--- src/rtl/enable_gen_if.sv ---
// rtl/enable_gen_if.sv - control/status bundle between a run controller and enable_gen
// Ports (seen from the slave, i.e. enable_gen):
//    start, stop, mode, div, burst_len  -> inputs: run request, abort, mode select, period-1, burst length
//    enable, busy, done, pulse_cnt      -> outputs: strobe, run in progress, burst complete, pulses emitted
interface enable_gen_if #(
   parameter int DIV_WIDTH   = 8,
   parameter int BURST_WIDTH = 8
);
   logic                   start;
   logic                   stop;
   logic                   mode;
   logic [DIV_WIDTH-1:0]   div;
   logic [BURST_WIDTH-1:0] burst_len;
   logic                   enable;
   logic                   busy;
   logic                   done;
   logic [BURST_WIDTH-1:0] pulse_cnt;

   modport master (
      output start, stop, mode, div, burst_len,
      input  enable, busy, done, pulse_cnt
   );

   modport slave (
      input  start, stop, mode, div, burst_len,
      output enable, busy, done, pulse_cnt
   );
endinterface

--- src/rtl/enable_gen.sv ---
// rtl/enable_gen.sv - programmable enable strobe generator, continuous or fixed-length burst
// Ports:
//    clk    rising-edge clock
//    reset  asynchronous active-low reset
//    bus    enable_gen_if.slave: start/stop/mode/div/burst_len in, enable/busy/done/pulse_cnt out
module enable_gen #(
   parameter int DIV_WIDTH   = 8,
   parameter int BURST_WIDTH = 8
) (
   input  logic        clk,
   input  logic        reset,
   enable_gen_if.slave bus
);

   typedef enum logic [1:0] {
      IDLE = 2'd0,
      RUN  = 2'd1,
      DONE = 2'd2
   } state_t;

   state_t                 state, state_nxt;
   logic [DIV_WIDTH-1:0]   prescaler, prescaler_nxt;
   logic [DIV_WIDTH-1:0]   div_q, div_nxt;
   logic [BURST_WIDTH-1:0] len_q, len_nxt;
   logic [BURST_WIDTH-1:0] cnt_q, cnt_nxt;
   logic [BURST_WIDTH-1:0] cnt_inc;
   logic                   mode_q, mode_nxt;
   logic                   enable_q, enable_nxt;
   logic                   busy_q, busy_nxt;
   logic                   done_q, done_nxt;

   // Wraps naturally in continuous mode.
   assign cnt_inc = cnt_q + BURST_WIDTH'(1);

   always_ff @(posedge clk or negedge reset) begin
      if (!reset) begin
         state     <= IDLE;
         prescaler <= '0;
         div_q     <= '0;
         len_q     <= '0;
         cnt_q     <= '0;
         mode_q    <= 1'b0;
         enable_q  <= 1'b0;
         busy_q    <= 1'b0;
         done_q    <= 1'b0;
      end else begin
         state     <= state_nxt;
         prescaler <= prescaler_nxt;
         div_q     <= div_nxt;
         len_q     <= len_nxt;
         cnt_q     <= cnt_nxt;
         mode_q    <= mode_nxt;
         enable_q  <= enable_nxt;
         busy_q    <= busy_nxt;
         done_q    <= done_nxt;
      end
   end

   always_comb begin
      state_nxt     = state;
      prescaler_nxt = prescaler;
      div_nxt       = div_q;
      len_nxt       = len_q;
      cnt_nxt       = cnt_q;
      mode_nxt      = mode_q;
      busy_nxt      = busy_q;
      enable_nxt    = 1'b0;
      done_nxt      = 1'b0;

      case (state)
         IDLE: begin
            // stop beats a coincident start
            if (bus.start && !bus.stop) begin
               div_nxt       = bus.div;
               len_nxt       = bus.burst_len;
               mode_nxt      = bus.mode;
               prescaler_nxt = '0;
               cnt_nxt       = '0;
               if (bus.mode && (bus.burst_len == '0)) begin
                  // Empty burst: report completion immediately, never look busy.
                  state_nxt = DONE;
                  done_nxt  = 1'b1;
               end else begin
                  state_nxt = RUN;
                  busy_nxt  = 1'b1;
               end
            end
         end

         RUN: begin
            if (bus.stop) begin
               // Abort wins over a terminal count on the same edge; count is kept.
               state_nxt = IDLE;
               busy_nxt  = 1'b0;
            end else if (prescaler == div_q) begin
               enable_nxt    = 1'b1;
               prescaler_nxt = '0;
               cnt_nxt       = cnt_inc;
               if (mode_q && (cnt_inc == len_q)) begin
                  state_nxt = DONE;
                  busy_nxt  = 1'b0;
               end
            end else begin
               prescaler_nxt = prescaler + DIV_WIDTH'(1);
            end
         end

         DONE: begin
            // Entered either with done already set (empty burst) or straight
            // after the final enable; in the latter case raise done for one cycle.
            if (!done_q) begin
               done_nxt = 1'b1;
            end else begin
               state_nxt = IDLE;
            end
         end

         default: begin
            state_nxt = IDLE;
            busy_nxt  = 1'b0;
         end
      endcase
   end

   assign bus.enable    = enable_q;
   assign bus.busy      = busy_q;
   assign bus.done      = done_q;
   assign bus.pulse_cnt = cnt_q;

endmodule

--- src/flat_wrapper.sv ---
// flat-port wrapper written by rule: the top's interface ports become plain ports
module enable_gen_flat 
#(
   parameter int DIV_WIDTH   = 8,
   parameter int BURST_WIDTH = 8
)
  (clk, reset, bus_start, bus_stop, bus_mode, bus_div, bus_burst_len, bus_enable, bus_busy, bus_done, bus_pulse_cnt);
  enable_gen_if #(.DIV_WIDTH(DIV_WIDTH), .BURST_WIDTH(BURST_WIDTH)) bus_i ();
  input  logic clk;
  input  logic reset;
  input wire logic [$bits(bus_i.start)-1:0] bus_start;
  input wire logic [$bits(bus_i.stop)-1:0] bus_stop;
  input wire logic [$bits(bus_i.mode)-1:0] bus_mode;
  input wire logic [$bits(bus_i.div)-1:0] bus_div;
  input wire logic [$bits(bus_i.burst_len)-1:0] bus_burst_len;
  output wire logic [$bits(bus_i.enable)-1:0] bus_enable;
  output wire logic [$bits(bus_i.busy)-1:0] bus_busy;
  output wire logic [$bits(bus_i.done)-1:0] bus_done;
  output wire logic [$bits(bus_i.pulse_cnt)-1:0] bus_pulse_cnt;
  assign bus_i.start = bus_start;
  assign bus_i.stop = bus_stop;
  assign bus_i.mode = bus_mode;
  assign bus_i.div = bus_div;
  assign bus_i.burst_len = bus_burst_len;
  assign bus_enable = bus_i.enable;
  assign bus_busy = bus_i.busy;
  assign bus_done = bus_i.done;
  assign bus_pulse_cnt = bus_i.pulse_cnt;
  enable_gen #(.DIV_WIDTH(DIV_WIDTH), .BURST_WIDTH(BURST_WIDTH)) u_core (.clk(clk), .reset(reset), .bus(bus_i));
endmodule
--- config.mk ---
export PLATFORM = ihp-sg13g2
export DESIGN_NAME = enable_gen_flat
export DESIGN_NICKNAME = d
export VERILOG_FILES = /design/src/rtl/enable_gen_if.sv /design/src/rtl/enable_gen.sv /design/src/flat_wrapper.sv
export SDC_FILE = /design/constraint.sdc
export NUM_CORES = 1
export LEC_CHECK = 0
export ABC_AREA = 0
export BUFFER_PORTS_ARGS = -buffer_cell sg13g2_buf_2
export CAP_MARGIN = 20
export CORE_MARGIN = 20
export CORE_UTILIZATION = 51
export DETAILED_ROUTE_END_ITERATION = 12
export PLACE_DENSITY = 0.83
export SLEW_MARGIN = 20
export SYNTH_ARGS = -nofsm -noshare
export SYNTH_HDL_FRONTEND = slang
export SYNTH_SLANG_ARGS = --single-unit
--- constraint.sdc ---
create_clock -name clk -period 1.5 [get_ports clk]
set_clock_uncertainty 0.2 [all_clocks]
set_input_delay 0.225 -clock clk [delete_from_list [all_inputs] [get_ports clk]]
set_output_delay 0.225 -clock clk [all_outputs]
set_load 0.02 [all_outputs]
--- ihp-sg13g2_excerpts/config.mk ---
# Excerpt of ihp-sg13g2/config.mk
# The design's config.mk overrides what is set with ?=.
export DONT_USE_CELLS += \
sg13g2_lgcp_1 \
sg13g2_sighold \
sg13g2_slgcp_1 \
sg13g2_dfrbp_2
export MIN_ROUTING_LAYER    ?= Metal2
export MAX_ROUTING_LAYER    ?= Metal5
--- ihp-sg13g2_excerpts/tech.lef ---
# Excerpt of ihp-sg13g2/lef/sg13g2_tech.lef
LAYER Metal2
  TYPE ROUTING ;
  DIRECTION VERTICAL ;
  PITCH 0.48 ;
  WIDTH 0.20 ;
END Metal2
LAYER Metal3
  TYPE ROUTING ;
  DIRECTION HORIZONTAL ;
  PITCH 0.42 ;
  WIDTH 0.20 ;
END Metal3
LAYER Metal4
  TYPE ROUTING ;
  DIRECTION VERTICAL ;
  PITCH 0.48 ;
  WIDTH 0.20 ;
END Metal4
LAYER Metal5
  TYPE ROUTING ;
  DIRECTION HORIZONTAL ;
  PITCH 0.42 ;
  WIDTH 0.20 ;
END Metal5
# Excerpt of ihp-sg13g2/lef/sg13g2_stdcell.lef
SITE CoreSite
  CLASS CORE ;
  SIZE 0.48 BY 3.78 ;
END CoreSite
--- ihp-sg13g2_excerpts/setRC.tcl ---
# Excerpt of ihp-sg13g2/setRC.tcl
# Resistance in kohm and capacitance in pF, per um of wire. Final timing uses extracted values instead.
set_layer_rc -layer Metal2 -resistance 2.53519E-03 -capacitance 1.69121E-04
set_layer_rc -layer Metal3 -resistance 1.54329E-03 -capacitance 1.82832E-04
set_layer_rc -layer Metal4 -resistance 6.31424E-04 -capacitance 1.66454E-04
set_layer_rc -layer Metal5 -resistance 6.84051E-04 -capacitance 8.57431E-05
set_wire_rc -signal -resistance 2.07259E-03 -capacitance 1.73072E-04
set_wire_rc -clock -resistance 2.48603E-03 -capacitance 1.44812E-04
--- ihp-sg13g2_excerpts/cells.lib ---
/* Parts of the Liberty data used for synthesis and timing (excerpt, values as in the source). It
   holds, for a selection of cell families, the type with the most instances after synthesis of the
   first run. Some cells of the worst setup path after layout of the first run are included. Delay
   tables are given for some arcs of that path, cut to the rows and columns near its slews and
   loads. Where several tables fit an arc's edges, the slowest sets its delay; tables that set no
   delay on this path are left out. The other tables are samples, cut to their first index points.
   Everything else is left out. */
/* ihp-sg13g2/lib/sg13g2_stdcell_typ_1p20V_25C.lib */
library (sg13g2_stdcell_typ_1p20V_25C) {
  delay_model : table_lookup;
  capacitive_load_unit (1,pf);
  leakage_power_unit : "1pW";
  time_unit : "1ns";
  voltage_unit : "1V";
  nom_temperature : 25;
  nom_voltage : 1.2;
  operating_conditions (sg13g2_stdcell_typ_1p20V_25C) {
    process : 1;
    temperature : 25;
    voltage : 1.2;
  }
  lu_table_template (TIMING_DELAY_7x7ds1) {
    variable_1 : input_net_transition;
    variable_2 : total_output_net_capacitance;
  }
  power_lut_template (passive_POWER_7x1ds1) {
    variable_1 : input_transition_time;
  }
  cell (sg13g2_a21o_1) {
    area : 12.7008;
    pin (X) {
      direction : "output";
      function : "((A1*A2)+B1)";
      timing () {
        related_pin : "B1";
        timing_sense : positive_unate;
        timing_type : combinational;
        when : "(A1 * !A2)";
        cell_rise (TIMING_DELAY_7x7ds1) {
          index_1 ("0.0966, 0.174, 0.3294");
          index_2 ("0.001, 0.0234");
          values ( \
            "0.0869486, 0.154797", \
            "0.1082, 0.178382", \
            "0.137853, 0.21279" \
          );
        }
      }
    }
    pin (A1) {
      direction : "input";
      capacitance : 0.00271758;
    }
    pin (A2) {
      direction : "input";
      capacitance : 0.00280734;
    }
    pin (B1) {
      direction : "input";
      capacitance : 0.00263163;
    }
  }
  cell (sg13g2_dfrbpq_1) {
    area : 48.9888;
    cell_leakage_power : 510.516;
    pin (Q) {
      direction : "output";
      function : "IQ";
    }
    pin (CLK) {
      direction : "input";
      capacitance : 0.00276968;
      internal_power () {
        rise_power (passive_POWER_7x1ds1) {
          index_1 ("0.0186, 0.0966");
          values ( \
            "0.0110468, 0.0106605" \
          );
        }
      }
    }
    pin (D) {
      direction : "input";
      capacitance : 0.00141962;
    }
    pin (RESET_B) {
      direction : "input";
      capacitance : 0.00508666;
    }
    ff (IQ,IQN) {
      clear : "RESET_B'";
      clocked_on : "CLK";
      next_state : "D";
    }
  }
  cell (sg13g2_dlygate4sd3_1) {
    area : 16.3296;
    pin (X) {
      direction : "output";
      function : "A";
      timing () {
        related_pin : "A";
        timing_sense : positive_unate;
        timing_type : combinational;
        cell_fall (TIMING_DELAY_7x7ds1) {
          index_1 ("0.0186, 0.0966");
          index_2 ("0.001, 0.0234");
          values ( \
            "0.35893, 0.437052", \
            "0.402075, 0.480173" \
          );
        }
      }
    }
    pin (A) {
      direction : "input";
      capacitance : 0.00150175;
    }
  }
  cell (sg13g2_mux2_1) {
    area : 18.144;
    cell_leakage_power : 246.339;
    pin (X) {
      direction : "output";
      function : "(!S*A0)+(S*A1)";
    }
    pin (A0) {
      direction : "input";
      capacitance : 0.00278055;
    }
    pin (A1) {
      direction : "input";
      capacitance : 0.00288461;
    }
    pin (S) {
      direction : "input";
      capacitance : 0.00505031;
    }
  }
  cell (sg13g2_nand4_1) {
    area : 10.8864;
    pin (Y) {
      direction : "output";
      function : "!(A*B*C*D)";
      timing () {
        related_pin : "B";
        timing_sense : negative_unate;
        timing_type : combinational;
        cell_fall (TIMING_DELAY_7x7ds1) {
          index_1 ("0.0186, 0.0966");
          index_2 ("0.001, 0.0234, 0.039");
          values ( \
            "0.0712232, 0.249198, 0.371532", \
            "0.0971045, 0.281225, 0.404159" \
          );
        }
      }
    }
    pin (A) {
      direction : "input";
      capacitance : 0.00287103;
    }
    pin (B) {
      direction : "input";
      capacitance : 0.00301034;
    }
    pin (C) {
      direction : "input";
      capacitance : 0.00302907;
    }
    pin (D) {
      direction : "input";
      capacitance : 0.00299934;
    }
  }
  cell (sg13g2_nor2_1) {
    area : 7.2576;
    cell_leakage_power : 82.9235;
    pin (Y) {
      direction : "output";
      function : "!(A+B)";
      timing () {
        related_pin : "A";
        timing_sense : negative_unate;
        timing_type : combinational;
        cell_rise (TIMING_DELAY_7x7ds1) {
          index_1 ("0.0186, 0.0966");
          index_2 ("0.001, 0.0234");
          values ( \
            "0.0419479, 0.172917", \
            "0.0656106, 0.20404" \
          );
        }
      }
    }
    pin (A) {
      direction : "input";
      capacitance : 0.00304068;
    }
    pin (B) {
      direction : "input";
      capacitance : 0.00291906;
    }
  }
  cell (sg13g2_o21ai_1) {
    area : 9.072;
    cell_leakage_power : 126.64;
    pin (Y) {
      direction : "output";
      function : "!((A1+A2)*B1)";
      timing () {
        related_pin : "A2";
        timing_sense : negative_unate;
        timing_type : combinational;
        cell_rise (TIMING_DELAY_7x7ds1) {
          index_1 ("0.174, 0.3294");
          index_2 ("0.001, 0.0234");
          values ( \
            "0.108542, 0.286795", \
            "0.138326, 0.351492" \
          );
        }
      }
    }
    pin (A1) {
      direction : "input";
      capacitance : 0.00337155;
    }
    pin (A2) {
      direction : "input";
      capacitance : 0.0033406;
    }
    pin (B1) {
      direction : "input";
      capacitance : 0.00320963;
    }
  }
}
* Word level (Yosys, flattened, before mapping)
Cells that the tools add are included.
** Storage, ports and cells
- Register bits :: 38
- Latch bits :: 0
- Memory bits (writable) :: 0
- Memory bits (read-only) :: 0
- Input port bits :: 21
- Output and inout bits :: 11
- Word-level logic and storage cells :: 62
- Memories :: 0
** Cells by class
- Add/subtract/negate cells :: 2
- Multipliers :: 0
- Div/mod/pow operators :: 0
- $lt $le $gt $ge :: 0
- Eq/ne operators :: 11
- Shifts and indexed selects :: 0
- Muxes and demuxes :: 27
- Bitwise operators :: 1
- Reduce and logical (&&, ||, !) cells :: 12
** Operators with widths (number)
- $mux 8 :: 5
- $pmux 8 s2 :: 2
- $add 8x1->8 const B :: 2
- $eq 8x8->1 :: 2
- $mux 2 :: 6
- $mux 1 :: 11
- $logic_not 8->1 :: 1
- $reduce_and 4->1 :: 2
- $ne 2x1->1 const B :: 3
- $ne 3x2->1 const B :: 2
- $pmux 2 s3 :: 1
- $reduce_and 5->1 :: 1
- $ne 2x2->1 const B :: 2
- $logic_and 1x1->1 :: 3
- $pmux 1 s3 :: 1
- $reduce_and 3->1 :: 1
- $eq 2x1->1 const B :: 1
- $eq 2x2->1 const B :: 1
- $logic_not 2->1 :: 1
- $pmux 1 s2 :: 1
- $reduce_and 2->1 :: 1
- $reduce_bool 2->1 :: 1
- $logic_not 1->1 :: 1
- $not 1->1 :: 1

* Depth between registers and ports, before layout
Gate-level depths: netlist of the first run.
- Word-level depth :: 7
- Gate-level depth with buffers :: 7
- Gate-level depth less buffers :: 6

* Worst setup path before layout of the first run
Ideal clock, no wire load.
- Path type :: register to register
- Start :: register u_core.cnt_q[0], in the netlist u_core.bus.pulse_cnt[0]
- End :: register u_core.state[1]
- Library setup time :: 0.117 ns
- Data arrival time :: 1.199 ns
- Required time :: 1.183 ns
- Path slack :: -0.016 ns
- Stages on the path, launching flop included :: 8
- Buffers on the path :: 1
- Period minus slack after synthesis :: 1.516 ns
- Path through :: dfrbpq_1 > and4_1 > buf_8 > and2_2 > and2_2 > a22oi_1 > nor4_2 > a21o_1
** Between the ends
- Word-level cells in the longest chain between the ends :: 5
** RTL lines
- from (decl) :: RTL line enable_gen.sv:25 : logic [BURST_WIDTH-1:0] cnt_q, cnt_nxt;
- from (signal assigned) :: RTL line enable_gen.sv:51 : cnt_q <= cnt_nxt;
- $add 8x1->8 :: RTL line enable_gen.sv:33 : assign cnt_inc = cnt_q + BURST_WIDTH'(1);
- $eq 8x8->1 :: RTL line enable_gen.sv:99 : if (mode_q && (cnt_inc == len_q)) begin
- $logic_and 1x1->1 :: RTL line enable_gen.sv:99
- $ne 3x2->1 (no source line)
- $reduce_and 4->1 (no source line)
- to (signal assigned) :: RTL line enable_gen.sv:47 : state <= state_nxt;
- to (decl) :: RTL line enable_gen.sv:21 : state_t state, state_nxt;
Every way passes these cells.
A chain may end at the register's enable or synchronous reset.

* Worst setup path in the final report of the first run
- Start :: input bus_burst_len[4]
- End :: register u_core.state[1]
** Between the ends
- Word-level cells in the longest chain between the ends :: 5
** RTL lines
- from (decl) :: RTL line flat_wrapper.sv:15 : input wire logic [$bits(bus_i.burst_len)-1:0] bus_burst_len;
- $logic_not 8->1 :: RTL line enable_gen.sv:79 : if (bus.mode && (bus.burst_len == '0)) begin
- $logic_and 1x1->1 :: RTL line enable_gen.sv:79
- $mux 2 :: RTL line enable_gen.sv:79
- $mux 2 :: RTL line enable_gen.sv:73 : if (bus.start && !bus.stop) begin
- $pmux 2 s3 :: RTL line enable_gen.sv:70 : case (state)
Every way passes these cells. The select of a mux whose other input is x is not followed.

* Use of the excerpt's cells after synthesis of the first run
** Cells by type
- dfrbpq_1 :: number 38, area of all instances 1861.6 um^2
- mux2_1 :: number 20, area of all instances 362.9 um^2
- nor2_1 :: number 20, area of all instances 145.2 um^2
- o21ai_1 :: number 19, area of all instances 172.4 um^2
- nand4_1 :: number 5, area of all instances 54.4 um^2
- a21o_1 :: number 2, area of all instances 25.4 um^2
- other types (23) :: number 83, area of all instances 916.2 um^2
- total :: number 187, area of all instances 3538.0 um^2

* Cell delays on the worst setup path of the routed design of the first run
Loads are pin plus wire capacitance. Wire resistance can move a delay away from a plain table lookup.
** Launch
- Path type :: input to register
- Arrival at the input port :: 0.2250 ns
** Arc by arc
- dlygate4sd3_1 :: timing arc A->X, transitions fall->fall, input wire delay 0.0000 ns, slew at the input 0.0001 ns, fanout 1, output load 0.0040 pF, cell delay 0.3590 ns, output arrival 0.5840 ns
- buf_2 :: timing arc A->X, transitions fall->fall, input wire delay 0.0000 ns, slew at the input 0.0395 ns, fanout 2, output load 0.0100 pF, cell delay 0.0828 ns, output arrival 0.6668 ns
- nor2_1 :: timing arc A->Y, transitions fall->rise, input wire delay 0.0001 ns, slew at the input 0.0284 ns, fanout 1, output load 0.0090 pF, cell delay 0.0917 ns, output arrival 0.7587 ns
- nand4_1 :: timing arc B->Y, transitions rise->fall, input wire delay 0.0001 ns, slew at the input 0.0901 ns, fanout 2, output load 0.0126 pF, cell delay 0.1896 ns, output arrival 0.9484 ns
- o21ai_1 :: timing arc A2->Y, transitions fall->rise, input wire delay 0.0002 ns, slew at the input 0.1775 ns, fanout 1, output load 0.0045 pF, cell delay 0.1370 ns, output arrival 1.0856 ns
- nor2b_1 :: timing arc B_N->Y, transitions rise->rise, input wire delay 0.0000 ns, slew at the input 0.1022 ns, fanout 2, output load 0.0100 pF, cell delay 0.1598 ns, output arrival 1.2454 ns
- a21o_1 :: timing arc B1->X, transitions rise->rise, input wire delay 0.0001 ns, slew at the input 0.1046 ns, fanout 1, output load 0.0070 pF, cell delay 0.1073 ns, output arrival 1.3529 ns
** At the end point
- Data arrival time :: 1.3529 ns
- Required time :: 1.4070 ns
- Path slack :: 0.0541 ns

==> qor.csv, run 1 <==
stage,metric,value,unit
clock_network,clk_path_buf_depth,2,
final_layout,multi_input_area,1590,um^2
critical_path,endpoint_kind,flip-flop,
sta,rsz0062_at_grt,no,
logic_synthesis,yosys_warnings,1,
logic_synthesis,netlist_area,3540,um^2
critical_path,crit_required,1410,ps
floorplanning,dieArea,15200,um^2
route,wl,6250,um
global_route,overflow,0,
final_layout,antenna-diode-count,0,
placement,dp.final_hpwl,4840,um
critical_path,slowest_delay,360,ps
route,wl_metal2,3620,um
floorplanning,die_h,123,um
logic_synthesis,synth_nets,208,
final_layout,drive_above_1_share,0.192,
clock_network,htreeDepth,3,
route,antenna_left,0,
placement,gp_congestion,0.512,
critical_path,worstPathArrival,1350,ps
global_route,grt_max_degree,9,
floorplanning,initial_core_util,0.537,
route,first_pass_iters,4,
final_layout,seqCellArea,1860,um^2
power,power_leakage,161,nW
worst_hold_path,hold_depth,2,
placement,dpl-instance-area,3980,um^2
final_layout,final_common_cell,dfrbpq_1,
floorplanning,core_area,6590,um^2
sta,fmax,0.692,GHz
final_layout,nFillCells,326,
power,p_per_area,557,nW/um^2
route,drtIter0Drc,76,
logic_synthesis,synth-seq-area-share,0.526,
final_layout,fin_area,4440,um^2
route,metal3_length,2580,um
floorplanning,fp.dieW,123,um
sta,slew_headroom,0.905,
clock_network,path_clk_slew,40,ps
critical_path,cp_slowest_cell,dlygate4sd3_1,
clock_network,cts_tree,built,
clock_network,clk_latency,220,ps
sta,drv_fanout,0,
sta,setup_viol,0,
clock_network,clock_sinks,38,
floorplanning,num_rows,21,
sta,slew_viol_final,0,
run_status,status,completed,
power,ir_drop,12.7,mV
sta,min_period,1450,ps
final_layout,area_growth,25.5,%
clock_network,postCtsSetupBuffers,0,
route,num_vias,1537,
critical_path,path_class,input port to flip-flop,
logic_synthesis,synth-seq-cells,38,
floorplanning,taps,0,
floorplanning,io_pins,32,
logic_synthesis,avgSynthCellArea,18.9,um^2
logic_synthesis,synth_cells,187,
run,drv_cap,0,
global_route,grt_pass1_vias,1631,
sta,finalCritPeriodShare,0.964,
critical_path,path_cells,dlygate4sd3_1 -> buf_2 -> nor2_1 -> nand4_1 -> o21ai_1 -> nor2b_1 -> a21o_1,
route,wl_metal4,51,um
clock_network,cts_buffers,9,
sta,tightest_slew,237,ps
critical_path,rr_worst_depth,6,
route,drcViolationCount,0,
global_route,antenna_found_initial,0,
global_route,grt_use_total,0.0592,
global_route,grt_pass1_wl,10000,um
sta,finalSetupTns,0,ps
placement,io_buffers,31,
logic_synthesis,ys_types,29,
final_layout,nets,292,
sta,hold_viol,0,
final_layout,final_cell_mix,"dfrbpq_1, buf_2, buf_1",
critical_path,startpoint_type,input port,
route,wl_per_cell,22.6,um
clock_network,cts-root-buf,buf_4,
route,via_per_inst,5.57,
worst_hold_path,hp-class,input port to flip-flop,
critical_path,critical_path.max_fanout,2,
cells in the mapped netlist (all sizes together):
library cell | count | area [um^2]
dfrbpq | 38 | 1860
mux2 | 21 | 383
nor2 | 21 | 156
o21ai | 19 | 172
xor2 | 16 | 232
nand2 | 9 | 65.3
nand2b | 8 | 72.6
buf | 6 | 81.6
nand3 | 6 | 54.4
a21oi | 5 | 45.4
nand4 | 5 | 54.4
nor4 | 5 | 65.3
and2 | 4 | 39.9
inv | 4 | 21.8
nor2b | 4 | 36.3
xnor2 | 4 | 58.1
or2 | 3 | 27.2
a21o | 2 | 25.4
a22oi | 2 | 21.7
and4 | 2 | 29.0
and3 | 1 | 12.7
nand3b | 1 | 12.7
nor3 | 1 | 9.07
layout make-up:
type	count	share of cell area
clock buffer	14	0.0376
clock inverter	2	0.00245
inverter	4	0.00490
multi-input combinational	139	0.359
sequential	38	0.420
timing repair buffer	79	0.176
sequential cells by signal (all words and copies together) (netlist names):
signal	count
u_core.bus.busy	1
u_core.div_q	8
u_core.bus.enable	1
u_core.bus.done	1
u_core.prescaler	8
u_core.state	2
u_core.mode_q	1
u_core.bus.pulse_cnt	8
u_core.len_q	8
where the power goes:
part	internal [mW]	switching, mW	total (mW)
registers	1.53	0.0598	1.59
clock network	0.261	0.231	0.492
logic	0.211	0.177	0.388
total	2.01	0.468	2.47
repair_timing:
action | 4_1_cts | 5_1_grt
hold buffers | 15 | 1
setup endpoints to repair | 0 | 17
hold endpoints to repair | 15 | 1
gates resized for setup | 0 | 2
through the flow:
| stage | total power [mW] | hold WS (ps) | setup slack, ps | cells | utilization |
|---|---|---|---|---|---|
| final | 2.47 | 17.7 | 54.1 | 276 | 0.674 |
| after global routing | 2.58 | 0.102 | 8.99 | 276 | 0.674 |
| after CTS | 2.48 | 0.812 | 16.5 | 275 | 0.668 |
| after detailed placement | 1.97 | 122 | 35.5 | 244 | 0.604 |
| after global placement | 1.95 | 112 | 54.2 | 244 | 0.604 |
| after floorplan | 1.84 | 76.6 | 4.03 | 187 | - |
routing by layer:
metal | share of wire | GRT usage | up-vias
Metal1 | - | - | 853
Metal5 | 0 | 0 | -
Metal3 | 0.41 | 0.0880 | 19
Metal4 | 0.0082 | 0 | 0
Metal2 | 0.58 | 0.157 | 665
worst max-delay path, delay by kind of cell:
kind	cells	cell delay [ps]
simple gates	3	440
compound gates	2	250
buf+inv	2	440
worst paths after layout:
kind                                         to                     from  slack, ps
worst min-delay path            u_core.len_q[3]         bus_burst_len[3]         20
max in group asynchronous       u_core.div_q[0]                    reset        670
worst max-delay path            u_core.state[1]         bus_burst_len[4]         50
worst min register to register  u_core.len_q[7]          u_core.len_q[7]        130
worst max register to register  u_core.state[1]  u_core.bus.pulse_cnt[1]         60
min in group asynchronous       u_core.len_q[1]                    reset         30
logic make-up (layout without fill, tap and decap cells):
family / Yosys count / in the layout / synth area share
simple gates: 70 / 70 / 0.179
xor+xnor: 20 / 20 / 0.0821
mux: 21 / 21 / 0.108
buf+inv: 10 / 99 / 0.0292
flops: 38 / 38 / 0.526
compound gates: 28 / 28 / 0.0749
(Power assumes the default switching activity.)
==> inputs of run 2 (changes only) <==
CORE_ASPECT_RATIO = 0.6   (was not set)
==> qor.csv, run 2 (synthesis results as in run 1) <==
stage,metric,value,unit,change
final_layout,antenna-diode-count,0,,unchanged
critical_path,worstPathArrival,1380,ps,+30 ps
route,num_vias,1601,,+4.2%
route,antenna_left,0,,unchanged
global_route,grt_pass1_wl,10800,um,+7.8%
clock_network,path_clk_slew,40,ps,about the same
clock_network,cts_buffers,9,,unchanged
critical_path,crit_required,1400,ps,about the same
floorplanning,dieArea,15400,um^2,+1.4%
sta,finalCritPeriodShare,0.983,,+0.0192
final_layout,final_cell_mix,"buf_1, buf_2, dfrbpq_1",,
worst_hold_path,hp-class,input port to flip-flop,,
route,wl,6970,um,+12%
critical_path,rr_worst_depth,7,,+1
floorplanning,taps,0,,unchanged
route,via_per_inst,5.68,,+1.9%
placement,gp_congestion,0.519,,+1.3%
global_route,grt_pass1_vias,1735,,+6.4%
power,power_leakage,150,nW,-7.1%
placement,placed_cells,241,,-1.2%
critical_path,slowest_delay,240,ps,-120 ps
route,drtIter0Drc,75,,-1.3%
critical_path,cp-endpoint,u_core.bus.pulse_cnt[5],,
placement,io_buffers,31,,unchanged
sta,min_period,1470,ps,+28.7 ps
sta,setup_viol,0,,unchanged
critical_path,cp_slowest_cell,nor4_2,,
critical_path,timing.rr.end,u_core.bus.pulse_cnt[5],,
critical_path,regToRegSetupSlack,30,ps,-30 ps
floorplanning,io_pins,32,,unchanged
clock_network,cts_tree,built,,
clock_network,clk_path_buf_depth,2,,unchanged
final_layout,area_growth,28.7,%,
sta,finalSetupTns,0,ps,unchanged
clock_network,htreeDepth,3,,unchanged
floorplanning,fp.dieW,148,um,+20%
floorplanning,core_area,6470,um^2,-1.8%
sta,slew_viol_final,0,,unchanged
clock_network,clock_sinks,38,,unchanged
critical_path,r2r-start,u_core.prescaler[2],,
sta,tightest_slew,326,ps,+88.3 ps
critical_path,critical_path.max_fanout,8,,+6
run,drv_cap,0,,unchanged
critical_path,startpoint,u_core.prescaler[2],,
clock_network,clk_latency,230,ps,about the same
final_layout,final_cells,282,,+2.2%
critical_path,path_cells,xor2_1 -> nor4_2 -> a21oi_2 -> nor2_2 -> buf_1 -> nand3_1 -> o21ai_1,,
clock_network,cts-root-buf,buf_4,,
sta,fmax,0.678,GHz,-1.9%
route,wl_metal2,3270,um,-9.9%
route,wl_per_cell,24.7,um,+9.1%
global_route,grt_use_total,0.0642,,+0.00505
sta,drv_fanout,0,,unchanged
sta,hold_viol,0,,unchanged
power,p_per_area,553,nW/um^2,-0.70%
run_status,status,completed,,
critical_path,startpoint_type,flip-flop,,
global_route,overflow,0,,unchanged
global_route,antenna_found_initial,0,,unchanged
floorplanning,die_h,105,um,-15%
floorplanning,num_rows,16,,-24%
route,wl_metal4,77,um,+51%
final_layout,nets,298,,+2.1%
power,ir_drop,8.03,mV,-37%
route,metal3_length,3630,um,+41%
final_layout,nFillCells,310,,-4.9%
sta,rsz0062_at_grt,yes,,
route,drcViolationCount,0,,unchanged
placement,dp.final_hpwl,5290,um,+9.4%
critical_path,path_class,flip-flop to flip-flop,,
route,first_pass_iters,4,,unchanged
critical_path,endpoint_kind,flip-flop,,
sta,slew_headroom,0.870,,-0.0352
final_layout,drive_above_1_share,0.227,,+0.0349
floorplanning,initial_core_util,0.547,,+0.00978
global_route,grt_max_degree,9,,unchanged
==> run 2: cell types whose count changed in the layout (fill, tap and decap cells not counted), sizes merged <==
cell / before / now
buf: 77 / 83
==> run 2: worst min path at each step <==
stage                     start              end  slack, ps  cells after the start
2_1_floorplan   u_core.state[0]  u_core.bus.done         80                      1
3_3_place_gp      u_core.mode_q    u_core.mode_q        110                      1
3_5_place_dp      u_core.mode_q    u_core.mode_q        110                      1
4_1_cts        bus_burst_len[4]  u_core.len_q[4]       0.08                      2
5_1_grt        bus_burst_len[1]  u_core.len_q[1]        0.8                      2
6_report       bus_burst_len[1]  u_core.len_q[1]         10                      2
==> run 2: power breakdown <==
group,internal (mW),switching [mW],total [mW]
Combinational,0.225,0.188,0.414
Clock,0.261,0.236,0.497
Sequential,1.54,0.0680,1.61
Total,2.03,0.492,2.52
==> run 2: cell type report <==
class	count	area (um^2)	share of cell area
Clock buffer	14	167	0.0367
Clock inverter	2	10.9	0.00239
Inverter	4	21.8	0.00478
Multi-Input combinational cell	139	1610	0.353
Sequential cell	38	1870	0.412
Timing Repair Buffer	85	873	0.192
==> run 2: per-stage QoR <==
step | util | hold WS (ps) | setup WS [ps] | power, mW | area (um^2)
floorplan | - | 76.6 | 4.03 | 1.84 | 3540
global placement | 0.617 | 111 | -41.1 | 1.96 | 3990
detailed placement | 0.617 | 112 | -120 | 1.98 | 3990
CTS | 0.685 | 0.0808 | 4.88 | 2.50 | 4430
global route | 0.703 | 0.840 | -46.9 | 2.62 | 4550
finish | 0.703 | 12.5 | 25.4 | 2.52 | 4550
==> run 2: worst max-delay path, delay by kind of cell, from the launching register on <==
kind / cells / cell delay, ps
xor+xnor: 1 / 110
compound gates: 2 / 240
flops: 1 / 190
buf+inv: 1 / 120
simple gates: 3 / 490
==> run 2: timing repair <==
| action | 4_1_cts | 5_1_grt |
|---|---|---|
| setup buffers | 0 | 9 |
| gates resized for setup | 2 | 10 |
| endpoints found under the setup margin | 14 | 15 |
| hold endpoints to repair | 15 | 1 |
| pin swaps | 0 | 8 |
| hold buffers | 15 | 1 |
==> run 2: routing by layer <==
layer	part of all wire	vias up	track usage
Metal1	-	861	-
Metal2	0.47	717	0.137
Metal3	0.52	23	0.121
Metal4	0.011	0	0
Metal5	0	-	0
==> inputs of run 3 (changes only) <==
CORE_UTILIZATION = 55   (was 51)
GPL_TIMING_DRIVEN = 0   (was not set)
PLACE_DENSITY = 0.85   (was 0.83)
clock period = 1.6 ns   (was 1.5 ns; I/O delays follow)
==> qor.csv, run 3 (synthesis results as in run 1) <==
stage,metric,value,unit,change
run_status,status,completed,,
global_route,grt_pass1_wl,9850,um,-9.0%
critical_path,startpoint_type,flip-flop,,
global_route,grt_pass1_vias,1538,,-11%
floorplanning,dieArea,14700,um^2,-4.9%
sta,finalCritPeriodShare,0.999,,+0.0161
critical_path,endpoint_kind,flip-flop,,
critical_path,rr_worst_depth,9,,+2
floorplanning,num_rows,15,,-1
placement,gp_congestion,0.515,,-0.75%
critical_path,path_class,flip-flop to flip-flop,,
worst_hold_path,hold_depth,2,,unchanged
worst_hold_path,hp-class,input port to flip-flop,,
route,wl_per_cell,26.2,um,+6.0%
floorplanning,fp.dieW,144,um,-2.7%
sta,drv_fanout,0,,unchanged
power,ir_drop,5.39,mV,-33%
route,wl,6730,um,-3.4%
clock_network,clock_sinks,38,,unchanged
sta,min_period,1600,ps,+124 ps
route,first_pass_iters,4,,unchanged
sta,setup_viol,0,,unchanged
clock_network,cts_buffers,9,,unchanged
floorplanning,initial_core_util,0.605,,+0.0581
sta,slew_headroom,0.866,,-0.00450
route,metal3_length,3310,um,-8.6%
clock_network,htreeDepth,3,,unchanged
floorplanning,core_area,5850,um^2,-9.6%
final_layout,final_common_cell,buf_2,,
route,wl_metal2,3170,um,-2.9%
floorplanning,taps,0,,unchanged
critical_path,crit_required,1500,ps,+100 ps
route,drcViolationCount,0,,unchanged
route,num_vias,1579,,-1.4%
clock_network,clk_path_buf_depth,2,,unchanged
run,drv_cap,0,,unchanged
placement,io_buffers,31,,unchanged
route,antenna_left,0,,unchanged
sta,fmax,0.625,GHz,-7.8%
route,drtIter0Drc,101,,+35%
clock_network,path_clk_slew,40,ps,about the same
clock_network,cts-root-buf,buf_4,,
route,via_per_inst,6.14,,+8.2%
power,p_per_area,530,nW/um^2,-4.2%
clock_network,cts_tree,built,,
final_layout,drive_above_1_share,0.245,,+0.0182
placement,placed_cells,230,,-4.6%
final_layout,antenna-diode-count,0,,unchanged
power,total_power,2.29,mW,-9.0%
final_layout,final_cells,257,,-8.9%
sta,whs,21.0,ps,+8.50 ps
floorplanning,die_h,102,um,-2.3%
sta,slew_viol_final,0,,unchanged
final_layout,final_cell_mix,"buf_2, dfrbpq_1, nor2_1, mux2_1, o21ai_1",,
global_route,overflow,0,,unchanged
route,wl_metal4,240,um,+210%
sta,rsz0062_at_grt,yes,,
global_route,grt_max_degree,9,,unchanged
sta,tightest_slew,337,ps,+11.3 ps
global_route,antenna_found_initial,0,,unchanged
power,power_leakage,130,nW,-14%
critical_path,worstPathArrival,1500,ps,+120 ps
floorplanning,io_pins,32,,unchanged
final_layout,nets,278,,-6.7%
critical_path,critical_path.max_fanout,8,,unchanged
global_route,grt_use_total,0.0621,,-0.00211
placement,dp.final_hpwl,5040,um,-4.6%
final_layout,area_growth,22.4,%,
clock_network,clk_latency,220,ps,about the same
sta,hold_viol,0,,unchanged
-- run 3: area by class of cell --
type | instances | area (um^2)
inverters | 4 | 21.8
clock inverters | 2 | 10.9
plain buffers | 6 | 81.6
fillers | 244 | 1520
repair buffers | 59 | 613
flip-flops and latches | 38 | 1870
multi-input cells | 139 | 1600
clock buffers | 9 | 131
-- run 3: critical path: stages (launching register included) --
cell      delay [ps]
dfrbpq_2         200
buf_8             80
and4_1           180
buf_8             90
and2_2           130
and2_2           140
a22oi_1          100
nor4_2           190
buf_1            120
o21ai_1           50
-- run 3: what timing repair did --
item	in CTS	in global routing
hold buffers	0	11
endpoints found under the setup margin	18	17
hold endpoints to repair	0	11
pin swaps	2	7
gates resized for setup	7	9
setup buffers	0	5
-- run 3: final timing paths --
| kind | start | endpoint | slack, ps |
|---|---|---|---|
| min | bus_burst_len[5] | u_core.len_q[5] | 20 |
| max reg2reg | u_core.bus.pulse_cnt[0] | u_core.state[0] | 1 |
| max in group asynchronous | reset | u_core.div_q[7] | 530 |
| min in group asynchronous | reset | u_core.bus.pulse_cnt[6] | 30 |
| min reg2reg | u_core.bus.busy | u_core.bus.busy | 120 |
| max | u_core.bus.pulse_cnt[0] | u_core.state[0] | 1 |
-- run 3: where the power goes --
| group | internal [mW] | switching [mW] |
|---|---|---|
| registers | 1.44 | 0.0728 |
| clock network | 0.210 | 0.212 |
| logic | 0.199 | 0.158 |
-- run 3: metal layers --
layer	part of all wire	GRT usage
Metal2	0.47	0.131
Metal3	0.49	0.118
Metal4	0.036	0
Metal5	0.00059	0
-- run 3: stage by stage --
stage           util  setup TNS [ps]  setup slack, ps  area, um^2
2_1_floorplan      -               0             84.3        3540
3_5_place_dp   0.668           -1510             -134        3910
6_report       0.740               0             1.27        4330
3_3_place_gp   0.653          -0.591           -0.591        3820
4_1_cts        0.698               0             2.71        4090
5_1_grt        0.740           -93.0            -38.0        4330
